### src/rtl/seven_segment_value_loader.sv
// Loads a binary value into the three seven-segment digit registers.
// The value is converted to BCD by serial double-dabble and committed only on a scan-frame tick.
module seven_segment_value_loader #(
  parameter int         BIN_WIDTH     = 10,
  parameter bit         BLANK_LEADING = 1'b1,
  parameter logic [3:0] BLANK_CODE    = 4'hF,
  parameter logic [3:0] ERR_CODE      = 4'hE
) (
  input  logic                 clk,
  input  logic                 rst_n,
  input  logic                 in_valid,
  output logic                 in_ready,
  input  logic [BIN_WIDTH-1:0] in_value,
  input  logic                 frame_tick,
  output logic [3:0]           led1_display_value,
  output logic [3:0]           led2_display_value,
  output logic [3:0]           led3_display_value,
  output logic                 busy,
  output logic                 overflow
);

  localparam logic [3:0] LEAD_RST = BLANK_LEADING ? BLANK_CODE : 4'h0;
  localparam logic [4:0] LAST_BIT = 5'(BIN_WIDTH - 1);

  typedef enum logic [1:0] {IDLE, CONVERT, WAIT_FRAME} state_t;

  state_t                state_q, state_d;
  logic [BIN_WIDTH-1:0]  bin_q, bin_d;
  logic [19:0]           bcd_q, bcd_d;
  logic [4:0]            cnt_q, cnt_d;
  logic                  ovf_pend_q, ovf_pend_d;
  logic [3:0]            led1_q, led1_d, led2_q, led2_d, led3_q, led3_d;
  logic                  overflow_q, overflow_d;

  logic [19:0] adj;
  logic [16:0] in_ext;
  logic [3:0]  hund, tens, units;

  assign in_ext = 17'(in_value);
  assign hund   = bcd_q[11:8];
  assign tens   = bcd_q[7:4];
  assign units  = bcd_q[3:0];

  assign in_ready           = (state_q == IDLE);
  assign busy               = ~in_ready;
  assign overflow           = overflow_q;
  assign led1_display_value = led1_q;
  assign led2_display_value = led2_q;
  assign led3_display_value = led3_q;

  always_comb begin
    // NOTE: every variable gets a default first, so no path can infer a latch.
    state_d    = state_q;
    bin_d      = bin_q;
    bcd_d      = bcd_q;
    cnt_d      = cnt_q;
    ovf_pend_d = ovf_pend_q;
    led1_d     = led1_q;
    led2_d     = led2_q;
    led3_d     = led3_q;
    overflow_d = overflow_q;

    // Double-dabble correction: any nibble >= 5 would carry wrongly after the shift.
    adj = bcd_q;
    for (int i = 0; i < 5; i++) begin
      if (bcd_q[4*i +: 4] >= 4'd5) adj[4*i +: 4] = bcd_q[4*i +: 4] + 4'd3;
    end

    unique case (state_q)
      IDLE: begin
        if (in_valid) begin
          bin_d      = in_value;
          ovf_pend_d = (in_ext > 17'd999);
          bcd_d      = '0;
          cnt_d      = '0;
          state_d    = CONVERT;
        end
      end
      CONVERT: begin
        bcd_d = {adj[18:0], bin_q[BIN_WIDTH-1]};
        bin_d = {bin_q[BIN_WIDTH-2:0], 1'b0};
        cnt_d = cnt_q + 5'd1;
        if (cnt_q == LAST_BIT) state_d = WAIT_FRAME;
      end
      WAIT_FRAME: begin
        if (frame_tick) begin
          overflow_d = ovf_pend_q;
          state_d    = IDLE;
          if (ovf_pend_q) begin
            led1_d = ERR_CODE;
            led2_d = ERR_CODE;
            led3_d = ERR_CODE;
          end else begin
            led1_d = (BLANK_LEADING && hund == 4'h0) ? BLANK_CODE : hund;
            led2_d = (BLANK_LEADING && hund == 4'h0 && tens == 4'h0) ? BLANK_CODE : tens;
            led3_d = units;
          end
        end
      end
      default: state_d = IDLE;
    endcase
  end

  // NOTE: reset is sampled on the clock edge only; rst_n is not in the sensitivity list.
  always_ff @(posedge clk) begin
    // NOTE: sequential state uses non-blocking assignments so all registers update together.
    if (!rst_n) begin
      state_q    <= IDLE;
      bin_q      <= '0;
      bcd_q      <= '0;
      cnt_q      <= '0;
      ovf_pend_q <= 1'b0;
      led1_q     <= LEAD_RST;
      led2_q     <= LEAD_RST;
      led3_q     <= 4'h0;
      overflow_q <= 1'b0;
    end else begin
      state_q    <= state_d;
      bin_q      <= bin_d;
      bcd_q      <= bcd_d;
      cnt_q      <= cnt_d;
      ovf_pend_q <= ovf_pend_d;
      led1_q     <= led1_d;
      led2_q     <= led2_d;
      led3_q     <= led3_d;
      overflow_q <= overflow_d;
    end
  end

endmodule

### config.mk
export PLATFORM = asap7
export DESIGN_NAME = seven_segment_value_loader
export DESIGN_NICKNAME = d
export VERILOG_FILES = /design/src/rtl/seven_segment_value_loader.sv
export SDC_FILE = /design/constraint.sdc
export NUM_CORES = 1
export LEC_CHECK = 0
export CORE_UTILIZATION = 47
export CORNER = WC
export DETAILED_ROUTE_END_ITERATION = 12
export DONT_BUFFER_PORTS = 1
export GPL_TIMING_DRIVEN = 0
export HOLD_SLACK_MARGIN = 12.0
export PLACE_DENSITY = 0.67
export SYNTH_ARGS = -nofsm -noshare
export SYNTH_HDL_FRONTEND = slang
export SYNTH_SLANG_ARGS = --single-unit
### constraint.sdc
# times in ps, capacitances in fF
create_clock -name clk -period 279 [get_ports clk]
set_clock_uncertainty 5 [all_clocks]
set_input_delay 13.95 -clock clk [delete_from_list [all_inputs] [get_ports clk]]
set_output_delay 13.95 -clock clk [all_outputs]
set_load 10 [all_outputs]
# == Word level (Yosys, flattened, before mapping) ==
# Cells that the tools add are included.
# Widths: inputs -> output; s select.
# word_totals
reg_bits,51
inputBits,14
out_inout_bits,15
elab_cells,57
# op_classes
addsub,6
order_cmp,6
eq_ne,6
mux,20
bitwise,1
n_reduce_logical,9
# ops
cell,n
$pmux 20 s2,1
$mux 4,9
$ge 4x3->1 const B,5
$mux 20,1
$pmux 10 s2,1
$add 4x2->4 const B,4
$gt 10x10->1 const B,1
$mux 10,1
$pmux 5 s2,1
$logic_not 4->1,2
$mux 2,3
$ne 2x2->1 const B,3
$pmux 2 s3,1
$reduce_and 2->1,3
$add 5x1->5 const B,1
$eq 5x4->1 const B,1
$mux 5,1
$add 3x2->3 const B,1
$mux 3,1
$reduce_and 3->1,1
$eq 2x1->1 const B,1
$eq 2x2->1 const B,1
$logic_not 2->1,1
$reduce_bool 2->1,1
other kinds (2),2

# == Longest topological paths before layout ==
# Gate-level depths: netlist of run 1.
# depth
depth_word,4
ltp_mapped,6
mapped_depth_nobuf,5

# == Least setup slack after synthesis of run 1 ==
# OpenSTA, ideal clock, no wires.
# synth_path
kind,register -> register
startpoint,register state_q[0]
endpoint,register cnt_q[4]
setup_time_ps,28.3
arrival_ps,355.1
required_time_ps,245.7
path_slack_ps,-109.4
path_stages_with_launch,7
path_buffers,1
period_less_slack_ps,388.4
path_cell_list,DFFHQNx1 BUFx6f NAND2x2 INVx2 NAND2x1 OA211x2 AO22x2
# synth_between
elab_chain_cells,3
elab_cells_between_ends,6
cone_classes,eq/ne: 2; mux: 1; reduce/logical: 3
# synth_lines
element,line,source
"start, declared",27,"state_t state_q, state_d;"
"start signal, assigned",118,state_q <= state_d;
$logic_not 2->1 *,--,
named net in_ready,12,"output logic in_ready,"
$ne 2x2->1 (no source line) or $reduce_bool 2->1 (tied branches),--,
$reduce_and 2->1 (no source line),--,
"end signal, assigned",121,cnt_q <= cnt_d;
"end, declared",30,"logic [4:0] cnt_q, cnt_d;"
# Mark *: on every way through the listed nets, which the timed path passes. The rest lies on a longest branch.
# A chain may end at the register's enable or synchronous reset.

# == Worst setup path after layout of run 1 ==
# layout_path
startpoint,register state_q[1]
endpoint,register cnt_q[4]
# The elaborated chain is that of the path after synthesis.

==> results of run 1 <==
[layout make-up]
class,instances,area share
multi-input cells,139,0.394
flip-flops and latches,43,0.309
repair buffers,63,0.149
inverters,36,0.0486
well taps,60,0.0432
plain buffers,15,0.0385
clock buffers,8,0.0176
[worst max-delay path, cell delays in order, from the launching register on]
cell and delay [ps]:
DFFHQNx1_ASAP7_75t_R 90, BUFx6f_ASAP7_75t_R 36, NAND2x2_ASAP7_75t_R 56, INVx5_ASAP7_75t_R 45
NAND2x2_ASAP7_75t_R 36, OA211x2_ASAP7_75t_R 46, AO22x2_ASAP7_75t_R 33
[how the worst min path moves through the flow]
stage                startpoint  endpoint  slack, ps  depth (start not counted)
global route        in_value[9]  bin_q[9]         14                          5
CTS                 in_value[7]  bin_q[7]         12                          5
floorplan              in_valid  cnt_q[0]         28                          2
global placement    in_value[8]  bin_q[8]         31                          2
detailed placement  in_value[4]  bin_q[4]         30                          2
finish              in_value[9]  bin_q[9]         17                          5
[registers in the layout, summed over array words and instances (netlist names)]
signal              flops
bcd_q                  12
bin_q                  10
cnt_q                   5
led1_display_value      4
led2_display_value      4
led3_display_value      4
state_q                 2
overflow                1
ovf_pend_q              1
[power by group]
group | leakage, nW | total, mW | internal, mW | switching (mW)
Combinational | 422 | 0.0483 | 0.0252 | 0.0227
Sequential | 118 | 0.149 | 0.147 | 0.00253
Clock | 10.8 | 0.0768 | 0.0315 | 0.0452
[metal layers]
metal / vias to the layer above / part of all wire / wire length (um) / track usage
M6: 0 / 0 / 0 / 0
M5: 0 / 0.039 / 25 / 0.0271
M4: 24 / 0.066 / 43 / 0.0236
M1: 960 / - / - / -
M3: 115 / 0.48 / 310 / 0.156
M7: - / 0 / 0 / 0
M2: 1300 / 0.41 / 269 / 0.188
[kinds of logic after synthesis]
family,count (synthesis),share of synthesized area
DFF,43,0.393
and+or+nand+nor,63,0.182
xor gates and xnor gates,2,0.0100
AOI/OAI and AO/OA,74,0.290
buffers and inverters,62,0.126
[per-stage QoR]
stage	hold WS, ps	utilization	instances
after floorplan	27.6	-	244
after CTS	12.1	0.597	360
after global routing	14.1	0.610	364
after global placement	30.7	0.513	304
final	17.0	0.610	364
after detailed placement	30.5	0.513	304
[placed cells by master (no fill, tap or decap), types with 3 or more instances in the layout]
cell type	Yosys	final
BUFx2_ASAP7_75t_R	18	55
DFFHQNx1_ASAP7_75t_R	43	43
INVx1_ASAP7_75t_R	33	21
BUFx6f_ASAP7_75t_R	5	19
NAND2x1_ASAP7_75t_R	20	17
OA21x2_ASAP7_75t_R	15	15
INVx2_ASAP7_75t_R	1	12
AO21x1_ASAP7_75t_R	12	12
OA211x2_ASAP7_75t_R	11	11
AOI221x1_ASAP7_75t_R	9	9
AND2x2_ASAP7_75t_R	10	8
AO32x1_ASAP7_75t_R	8	8
BUFx3_ASAP7_75t_R	2	8
AND3x1_ASAP7_75t_R	9	7
OR3x1_ASAP7_75t_R	7	6
OAI22x1_ASAP7_75t_R	6	6
AND4x1_ASAP7_75t_R	6	5
AOI22x1_ASAP7_75t_R	5	5
NAND2x2_ASAP7_75t_R	1	4
NOR2x1_ASAP7_75t_R	4	4
AOI21x1_ASAP7_75t_R	3	3
[repair_timing]
action	in CTS	in global routing
endpoints found under the setup margin	51	50
pin swaps	27	21
setup buffers	18	4
endpoints found under the hold margin	36	0
gates cloned	3	0
resized for setup	40	16
hold buffers	38	0
==> metrics.log, run 1 <==
[metrics] status: finished, violations left
[metrics] violations in the final reports: setup timing
[metrics] share of post-route cells with drive strength above 1: 0.493
[metrics] clock slew at reported path FFs: 59 ps
[metrics] Yosys top cell area share: 0.393
[metrics] post-route fraction of the period consumed by the critical path: 1.30
[metrics] yosys synthesis warning count: 1
[metrics] share of async-settable or async-resettable flops after synthesis: 0
[metrics] routed wire length: 649 um
[metrics] total number of clock tree sinks: 43
[metrics] most common cell in the synthesized netlist: DFFHQNx1_ASAP7_75t_R
[metrics] number of buffers inserted during clock tree synthesis: 5
[metrics] number of iterations in the first detailed-routing pass: 2
[metrics] H-tree level count: 2
[metrics] DRC violation count after routing: 0
[metrics] LEAKAGE: roughly 550 nW
[metrics] setup-violating endpoint count in the final report: 45
[metrics] height of the die: a little over 10 um
[metrics] diode insertion count for antenna repair: 0
[metrics] RSZ-0062 raised after global routing: true
[metrics] area added between synthesis and finish: 26.9%
[metrics] via total after detailed routing: 2399
[metrics] gr usage total: 0.0812
[metrics] final worst path period need: 363 ps
[metrics] Final #Nets: 317
[metrics] Buffers on Ports: 0
[metrics] Detailed Route Iter0 Violations: 57
[metrics] Mean Syn Cell Area: 0.131 um^2
[metrics] worst-skew pair later-pin latency: about 83 ps
[metrics] worst ir drop on vdd: 1.90 mV
[metrics] endpoint kind of the worst setup timing path: register
[metrics] critical path data required time: ~340 ps
[metrics] die area: 105 um^2
[metrics] starting density of the core: 0.480
[metrics] area occupied by registers: between 10 and 15 um^2
[metrics] top fanout value on the critical path: 5
[metrics] highest clock rate: about 2800 MHz
[metrics] Hold Path Class: in -> reg
[metrics] endpoint of the most critical setup path: cnt_q[4]
[metrics] r2r setup slk: -84 ps
[metrics] gr ovfl total: 0
[metrics] weighted congestion reported at the end of routability-driven placement: 0.539
[metrics] netlist area before placement: 31.9 um^2
[metrics] beginning of the critical path: state_q[1]
[metrics] row count: 30
[metrics] primary flip-flop cell chosen by synthesis mapping: DFFHQNx1_ASAP7_75t_R
[metrics] x dimension of the die: 10.2 um
[metrics] maximum number of pins on one net before global-route repair: 13
[metrics] Worst Tran Pin Value: 164 ps
[metrics] worst setup slack after placement: -90.4 ps
[metrics] Max-Slew Margin vs Limit: 0.487
[metrics] area of combinational cells with multiple inputs: 16.0 um^2
[metrics] clock tree from TritonCTS: done
[metrics] smallest setup slack after layout: -84.4 ps
[metrics] power density of the placed cells: 6770 nW/um^2
[metrics] Startpoint Class: register
[metrics] cell count of the worst reg-to-reg path: 6
[metrics] Post-Layout Inst Area: 40.5 um^2
[metrics] startpoint of the lowest-slack register-to-register path: state_q[1]
[metrics] library cell with the largest summed area after synthesis: DFFHQNx1_ASAP7_75t_R
[metrics] first-pass GRT wire length: approximately 1.1 mm
[metrics] reported max-cap violation count: 0
[metrics] number of distinct library cell variants in the gate-level netlist after synthesis: 34
[metrics] dpl cell area: 34.1 um^2
[metrics] clock tree buffer depth: 2
[metrics] flip-flop and latch count after synthesis: 43
[metrics] via count of the first global-routing pass: 2253
[metrics] Post-Synthesis Cells: 244
[metrics] WS Path Type: reg -> reg
[metrics] data arrival time of the critical path: 423 ps
[metrics] Boundary Pins: 29
[metrics] DP HPWL: 397 um
[metrics] post-route total power: 0.275 mW
[metrics] Core ar.: roughly 66 um^2
[metrics] post-synthesis net count: about 260
[metrics] clock root buffer: BUFx2_ASAP7_75t_R
[metrics] endpoint of the worst-slack reg-to-reg timing path: cnt_q[4]
[metrics] top cells by area in the synthesized netlist: DFFHQNx1_ASAP7_75t_R (39%), AOI221x1_ASAP7_75t_R (5.8%), NAND2x1_ASAP7_75t_R (5.5%), OA21x2_ASAP7_75t_R (4.8%), INVx1_ASAP7_75t_R (4.5%)
[metrics] final number of hold-violating endpoints: 0
[metrics] part of the Yosys area used for sequential elements: 0.393
[metrics] max-slew violation count: 0
[metrics] most frequent cells after synthesis: DFFHQNx1_ASAP7_75t_R (43), INVx1_ASAP7_75t_R (33), NAND2x1_ASAP7_75t_R (20)
[metrics] setup TNS: -2303 ps
[metrics] FILL cells: 328
[metrics] via-per-instance ratio: 6.59
[metrics] routed length per instance: 1.78 um
[metrics] post-route antenna net violation count: 0
Power figures use the tool's default switching activity.
==> inputs of run 2 (changes only) <==
SETUP_SLACK_MARGIN = 30.0   (was default)
==> metrics.log, run 2 (same netlist as run 1, synthesis figures left out) <==
[metrics] Cell Chain, Critical Path: BUFx6f -> NAND2x2 -> INVx5 -> NAND2x2 -> OA211x2 -> AO22x2
[metrics] M4 Wirelength: 64 um
[metrics] Largest stage delay, worst path: 92 ps
[metrics] data arrival time of the critical path: about 430 ps
[metrics] dominant delay contributor by cell family on the critical path: simple AND/OR/NAND/NOR gates
[metrics] highest-delay cell along the critical path: DFFHQNx1_ASAP7_75t_R
[metrics] post-route fraction of the period consumed by the critical path: 1.32
[metrics] share of post-route cells with drive strength above 1: 0.532
[metrics] r2r setup slk: -89 ps
[metrics] row count: 30
[metrics] diode insertion count for antenna repair: 0
[metrics] gr ovfl total: 0
[metrics] endpoint kind of the worst setup timing path: register
[metrics] Max-Slew Margin vs Limit: 0.666
[metrics] clock tree from TritonCTS: done
[metrics] hold path cells: 5
[metrics] Core ar.: between 60 and 70 um^2
[metrics] most common cell after layout, fill and taps aside: BUFx2_ASAP7_75t_R
[metrics] area added between synthesis and finish: 32.6%
[metrics] Hold Path Class: in -> reg
[metrics] routed wire length: 670 um
[metrics] most used cell along the critical path: NAND2x2_ASAP7_75t_R
[metrics] critical path data required time: 344 ps
[metrics] setup TNS: -2937 ps
[metrics] smallest setup slack after layout: -88.7 ps
[metrics] Post-Layout Inst Area: 42.4 um^2
[metrics] die area: 105 um^2
[metrics] Largest Register: bcd_q
[metrics] height of the die: ~10 um
[metrics] Routed M3 length: approximately 330 um
[metrics] dpl cell area: between 30 and 40 um^2
[metrics] number of buffers inserted during clock tree synthesis: 5
[metrics] via-per-instance ratio: roughly 6.6
[metrics] hold worst-path end: bin_q[9]
[metrics] Inst Count DP: 304
[metrics] cell count of the worst reg-to-reg path: 6
[metrics] post-route antenna net violation count: 0
[metrics] RSZ-0062 raised after global routing: true
[metrics] max FFs per register: 12
[metrics] setup-violating endpoint count in the final report: 45
[metrics] violations in the final reports: setup timing
[metrics] Worst Tran Pin Value: 107 ps
[metrics] maximum number of pins on one net before global-route repair: 13
[metrics] Boundary Pins: 29
[metrics] routed length per instance: 1.74 um
[metrics] final worst path period need: 368 ps
[metrics] top flop regs: bcd_q (12), bin_q (10), cnt_q (5)
[metrics] LEAKAGE: slightly above 600 nW
[metrics] max-slew violation count: 0
[metrics] H-tree level count: 2
[metrics] DP HPWL: 408 um
[metrics] Startpoint Class: register
[metrics] number of iterations in the first detailed-routing pass: 3
[metrics] number of cells in the finished layout apart from fillers: 385
[metrics] status: finished, violations left
[metrics] top fanout value on the critical path: 5
[metrics] first-pass GRT wire length: approximately 1.1 mm
[metrics] reported max-cap violation count: 0
[metrics] WS Path Type: reg -> reg
[metrics] via total after detailed routing: 2525
[metrics] M2 routed wirelength after detailed routing: approximately 250 um
[metrics] worst hold margin: 16.6 ps
[metrics] post-route total power: 0.270 mW
[metrics] highest clock rate: 2720 MHz
[metrics] Detailed Route Iter0 Violations: 17
[metrics] worst-skew pair later-pin latency: 83 ps
[metrics] Final #Nets: 338
[metrics] worst ir drop on vdd: 1.82 mV
[metrics] total number of clock tree sinks: 43
[metrics] FILL cells: 310
[metrics] worst setup slack after placement: -92.4 ps
[metrics] clock slew at reported path FFs: 61 ps
[metrics] clock tree buffer depth: 2
[metrics] endpoint of the worst-slack reg-to-reg timing path: cnt_q[4]
[metrics] startpoint of the lowest-slack register-to-register path: state_q[1]
[metrics] clock root buffer: BUFx2_ASAP7_75t_R
[metrics] DRC violation count after routing: 0
[metrics] Buffers on Ports: 0
[metrics] post-route core utilization: 0.637
[metrics] via count of the first global-routing pass: 2290
[metrics] gr usage total: 0.0808
[metrics] starting density of the core: 0.480
[metrics] weighted congestion reported at the end of routability-driven placement: 0.533
[metrics] crit path buf inv count: 2
[metrics] power density of the placed cells: between 6000 and 7000 nW/um^2
[metrics] final number of hold-violating endpoints: 0
[metrics] commonest non-fill, non-tap cells in the layout: BUFx2_ASAP7_75t_R (64), DFFHQNx1_ASAP7_75t_R (43), BUFx6f_ASAP7_75t_R (20), BUFx3_ASAP7_75t_R (19), INVx1_ASAP7_75t_R (18)
[metrics] x dimension of the die: about 10 um
[metrics] Hold Crit Start: in_value[9]
run 2: cell types whose count changed in the layout (fill, tap and decap cells not counted), moves of 2 or more:
cell,change
BUFx4f_ASAP7_75t_R,+2
AND2x4_ASAP7_75t_R,+2
INVx1_ASAP7_75t_R,-3
BUFx2_ASAP7_75t_R,+9
AND2x2_ASAP7_75t_R,-2
INVx3_ASAP7_75t_R,+13
INVx2_ASAP7_75t_R,-10
BUFx3_ASAP7_75t_R,+11
run 2: cell type report:
| type | instances | area [um^2] | area share |
|---|---|---|---|
| sequential | 43 | 12.5 | 0.296 |
| buffer | 26 | 2.73 | 0.0643 |
| inverter | 36 | 2.17 | 0.0513 |
| timing repair buffer | 73 | 6.46 | 0.152 |
| tap | 60 | 1.75 | 0.0413 |
| clock buffer | 8 | 0.671 | 0.0158 |
| multi-input combinational | 139 | 16.1 | 0.379 |
run 2: layer usage:
| layer | up-vias | global-route usage | share of wire |
|---|---|---|---|
| M1 | 1002 | - | - |
| M2 | 1353 | 0.180 | 0.37 |
| M3 | 142 | 0.158 | 0.49 |
| M4 | 28 | 0.0300 | 0.096 |
| M5 | 0 | 0.0254 | 0.040 |
| M6 | 0 | 0 | 0 |
| M7 | - | 0 | 0 |
run 2: worst max path at each step:
| stage | slack (ps) | depth (start not counted) | startpoint | endpoint |
|---|---|---|---|---|
| floorplan | -75 | 6 | state_q[1] | cnt_q[4] |
| global placement | -92 | 6 | state_q[1] | cnt_q[4] |
| detailed placement | -92 | 6 | state_q[1] | cnt_q[4] |
| CTS | -90 | 6 | state_q[0] | cnt_q[4] |
| global route | -96 | 6 | state_q[1] | cnt_q[4] |
| finish | -89 | 6 | state_q[1] | cnt_q[4] |
run 2: repair_timing:
action,CTS,global route
endpoints found under the setup margin,58,58
resized for setup,59,12
hold buffers,40,0
gates cloned,3,0
pin swaps,24,17
setup buffers,26,4
hold endpoints to repair,31,0
run 2: tightest hold or removal path, stage by stage:
cell	delay, ps
BUFx2_ASAP7_75t_R	23
BUFx2_ASAP7_75t_R	28
BUFx2_ASAP7_75t_R	28
NAND2x1_ASAP7_75t_R	18
AOI221x1_ASAP7_75t_R	21
run 2: report_power, final:
group	switching, mW	total (mW)	internal [mW]
clock network	0.0448	0.0720	0.0272
registers	0.00272	0.150	0.147
logic	0.0228	0.0482	0.0249
total	0.0703	0.270	0.199
==> inputs of run 3 (changes only) <==
BUFFER_PORTS_ARGS = -buffer_cell BUFx2_ASAP7_75t_R   (was default)
CELL_PAD_IN_SITES_DETAIL_PLACEMENT = 1   (was default)
CELL_PAD_IN_SITES_GLOBAL_PLACEMENT = 2   (was default)
CORE_UTILIZATION = 35   (was 47)
DONT_BUFFER_PORTS = default   (was 1)
PLACE_DENSITY = 0.78   (was 0.67)
==> metrics.log, run 3 (same netlist as run 1, synthesis figures left out) <==
[metrics] Core ar.: 89.8 um^2
[metrics] hold worst-path end: bin_q[3]
[metrics] data arrival time of the critical path: 405 ps
[metrics] post-route fraction of the period consumed by the critical path: 1.24
[metrics] Detailed Route Iter0 Violations: 23
[metrics] gr usage total: 0.0677
[metrics] Largest Register: bcd_q
[metrics] top fanout value on the critical path: 5
[metrics] Largest stage delay, worst path: 96 ps
[metrics] clock slew at reported path FFs: between 60 and 70 ps
[metrics] number of buffers inserted during clock tree synthesis: 5
[metrics] RSZ-0062 raised after global routing: true
[metrics] WS Path Type: reg -> reg
[metrics] Worst Tran Pin Value: between 80 and 90 ps
[metrics] worst-skew pair later-pin latency: 83 ps
[metrics] r2r setup slk: -67 ps
[metrics] dominant delay contributor by cell family on the critical path: buffers and inverters
[metrics] max FFs per register: 12
[metrics] via-per-instance ratio: 6.12
[metrics] power density of the placed cells: 5960 nW/um^2
[metrics] post-route antenna net violation count: 0
[metrics] via count of the first global-routing pass: between 2000 and 3000
[metrics] height of the die: 11.6 um
[metrics] commonest non-fill, non-tap cells in the layout: BUFx2_ASAP7_75t_R (77), DFFHQNx1_ASAP7_75t_R (43), BUFx6f_ASAP7_75t_R (33), INVx1_ASAP7_75t_R (26)
[metrics] DRC violation count after routing: 0
[metrics] H-tree level count: 2
[metrics] hold path cells: 5
[metrics] Boundary Pins: 29
[metrics] share of post-route cells with drive strength above 1: 0.548
[metrics] starting density of the core: 0.356
[metrics] total number of clock tree sinks: 43
[metrics] violations in the final reports: setup timing
[metrics] via total after detailed routing: 2554
[metrics] Hold Crit Start: in_value[3]
[metrics] M2 routed wirelength after detailed routing: 308 um
[metrics] Buffers on Ports: 28
[metrics] gr ovfl total: 0
[metrics] weighted congestion reported at the end of routability-driven placement: about 0.54
[metrics] endpoint kind of the worst setup timing path: register
[metrics] critical path data required time: between 300 and 400 ps
[metrics] max-slew violation count: 0
[metrics] Final #Nets: 360
[metrics] count of cell instances traversed by the critical path: 6
[metrics] M4 Wirelength: roughly 34 um
[metrics] top flop regs: bcd_q (12), bin_q (10), cnt_q (5)
[metrics] most used cell along the critical path: BUFx6f_ASAP7_75t_R
[metrics] routed length per instance: about 1.8 um
[metrics] highest clock rate: 2890 MHz
[metrics] x dimension of the die: 11.6 um
[metrics] clock tree buffer depth: 2
[metrics] status: finished, violations left
[metrics] worst setup slack after placement: -71.9 ps
[metrics] clock root buffer: BUFx2_ASAP7_75t_R
[metrics] die area: 133 um^2
[metrics] endpoint of the worst-slack reg-to-reg timing path: cnt_q[4]
[metrics] Hold Path Class: in -> reg
[metrics] reported max-cap violation count: 0
[metrics] row count: 35
[metrics] first-pass GRT wire length: ~1.2 mm
[metrics] smallest setup slack after layout: -66.6 ps
[metrics] FILL cells: 617
[metrics] maximum number of pins on one net before global-route repair: 14
[metrics] Max-Slew Margin vs Limit: 0.726
[metrics] startpoint of the lowest-slack register-to-register path: state_q[0]
[metrics] number of iterations in the first detailed-routing pass: 2
[metrics] cell count of the worst reg-to-reg path: 6
[metrics] clock tree from TritonCTS: done
[metrics] DP HPWL: 462 um
[metrics] diode insertion count for antenna repair: 0
[metrics] worst ir drop on vdd: around 1.7 mV
[metrics] setup-violating endpoint count in the final report: 45
[metrics] routed wire length: 731 um
[metrics] Startpoint Class: register
[metrics] LEAKAGE: 684 nW
[metrics] Cell Chain, Critical Path: BUFx6f -> BUFx6f -> OR5x1 -> BUFx3 -> NOR2x1 -> AO22x2
[metrics] final worst path period need: 346 ps
[metrics] Routed M3 length: ~370 um
[metrics] highest-delay cell along the critical path: DFFHQNx1_ASAP7_75t_R
[metrics] crit path buf inv count: 3
[metrics] final number of hold-violating endpoints: 0
[metrics] most common cell after layout, fill and taps aside: BUFx2_ASAP7_75t_R
[metrics] post-route total power: 0.268 mW
[metrics] area added between synthesis and finish: 40.6%
run 3: changes by cell type in the layout (fill, tap and decap cells not counted), moves of 2 or more:
cell,previous run,this run
BUFx6f_ASAP7_75t_R,20,33
BUFx4f_ASAP7_75t_R,3,1
INVx3_ASAP7_75t_R,13,3
BUFx2_ASAP7_75t_R,64,77
AND2x4_ASAP7_75t_R,4,2
NAND2x1_ASAP7_75t_R,17,15
INVx1_ASAP7_75t_R,18,26
NAND2x2_ASAP7_75t_R,4,6
BUFx3_ASAP7_75t_R,19,14
AND2x2_ASAP7_75t_R,6,8
INVx2_ASAP7_75t_R,2,7
run 3: worst min-delay path, delay by kind of cell:
family	cells	cell delay, ps
AOI/OAI and AO/OA	1	21
buffers and inverters	3	79
and+or+nand+nor	1	17
run 3: worst max-delay path by stage:
stage               start               endpoint
2_1_floorplan  state_q[1]               cnt_q[4]
3_3_place_gp   state_q[0]  led3_display_value[1]
3_5_place_dp   state_q[0]  led3_display_value[1]
4_1_cts        state_q[0]  led3_display_value[1]
5_1_grt        state_q[0]               cnt_q[4]
6_report       state_q[0]               cnt_q[4]
run 3: layer usage:
| metal | track usage | part of all wire | up-vias |
|---|---|---|---|
| M7 | 0 | 0 | - |
| M6 | 0 | 0 | 0 |
| M5 | 0.0191 | 0.027 | 0 |
| M4 | 0.0172 | 0.047 | 23 |
| M3 | 0.142 | 0.50 | 79 |
| M2 | 0.149 | 0.42 | 1406 |
| M1 | - | - | 1046 |
run 3: stage by stage:
step	cell area [um^2]	hold WS (ps)	std cells	setup TNS (ps)	util
floorplan	32.4	27.6	244	-999	-
global placement	36.5	59.1	342	-1580	0.406
detailed placement	36.5	58.8	342	-1697	0.406
CTS	44.0	12.1	410	-1659	0.490
global route	44.9	15.0	417	-2197	0.500
finish	44.9	14.6	417	-1882	0.500
run 3: final cells by class:
type                    instances  area [um^2]  area share
multi-input cells             139         16.1       0.358
flip-flops and latches         43         12.5       0.279
repair buffers                 95         9.07       0.202
plain buffers                  26         2.78      0.0620
well taps                      70         2.04      0.0454
inverters                      36         1.84      0.0409
clock buffers                   6        0.437     0.00974
clock inverters                 2        0.146     0.00325
run 3: power by group:
| group | internal (mW) | switching [mW] |
|---|---|---|
| combinational | 0.0256 | 0.0232 |
| sequential | 0.147 | 0.00264 |
| clock | 0.0197 | 0.0489 |
run 3: what timing repair did:
| item | 4_1_cts | 5_1_grt |
|---|---|---|
| setup endpoints to repair | 58 | 58 |
| setup buffers | 26 | 6 |
| cloned | 3 | 0 |
| hold buffers | 31 | 1 |
| pin swaps | 15 | 13 |
| resized for setup | 76 | 11 |
| endpoints found under the hold margin | 14 | 1 |
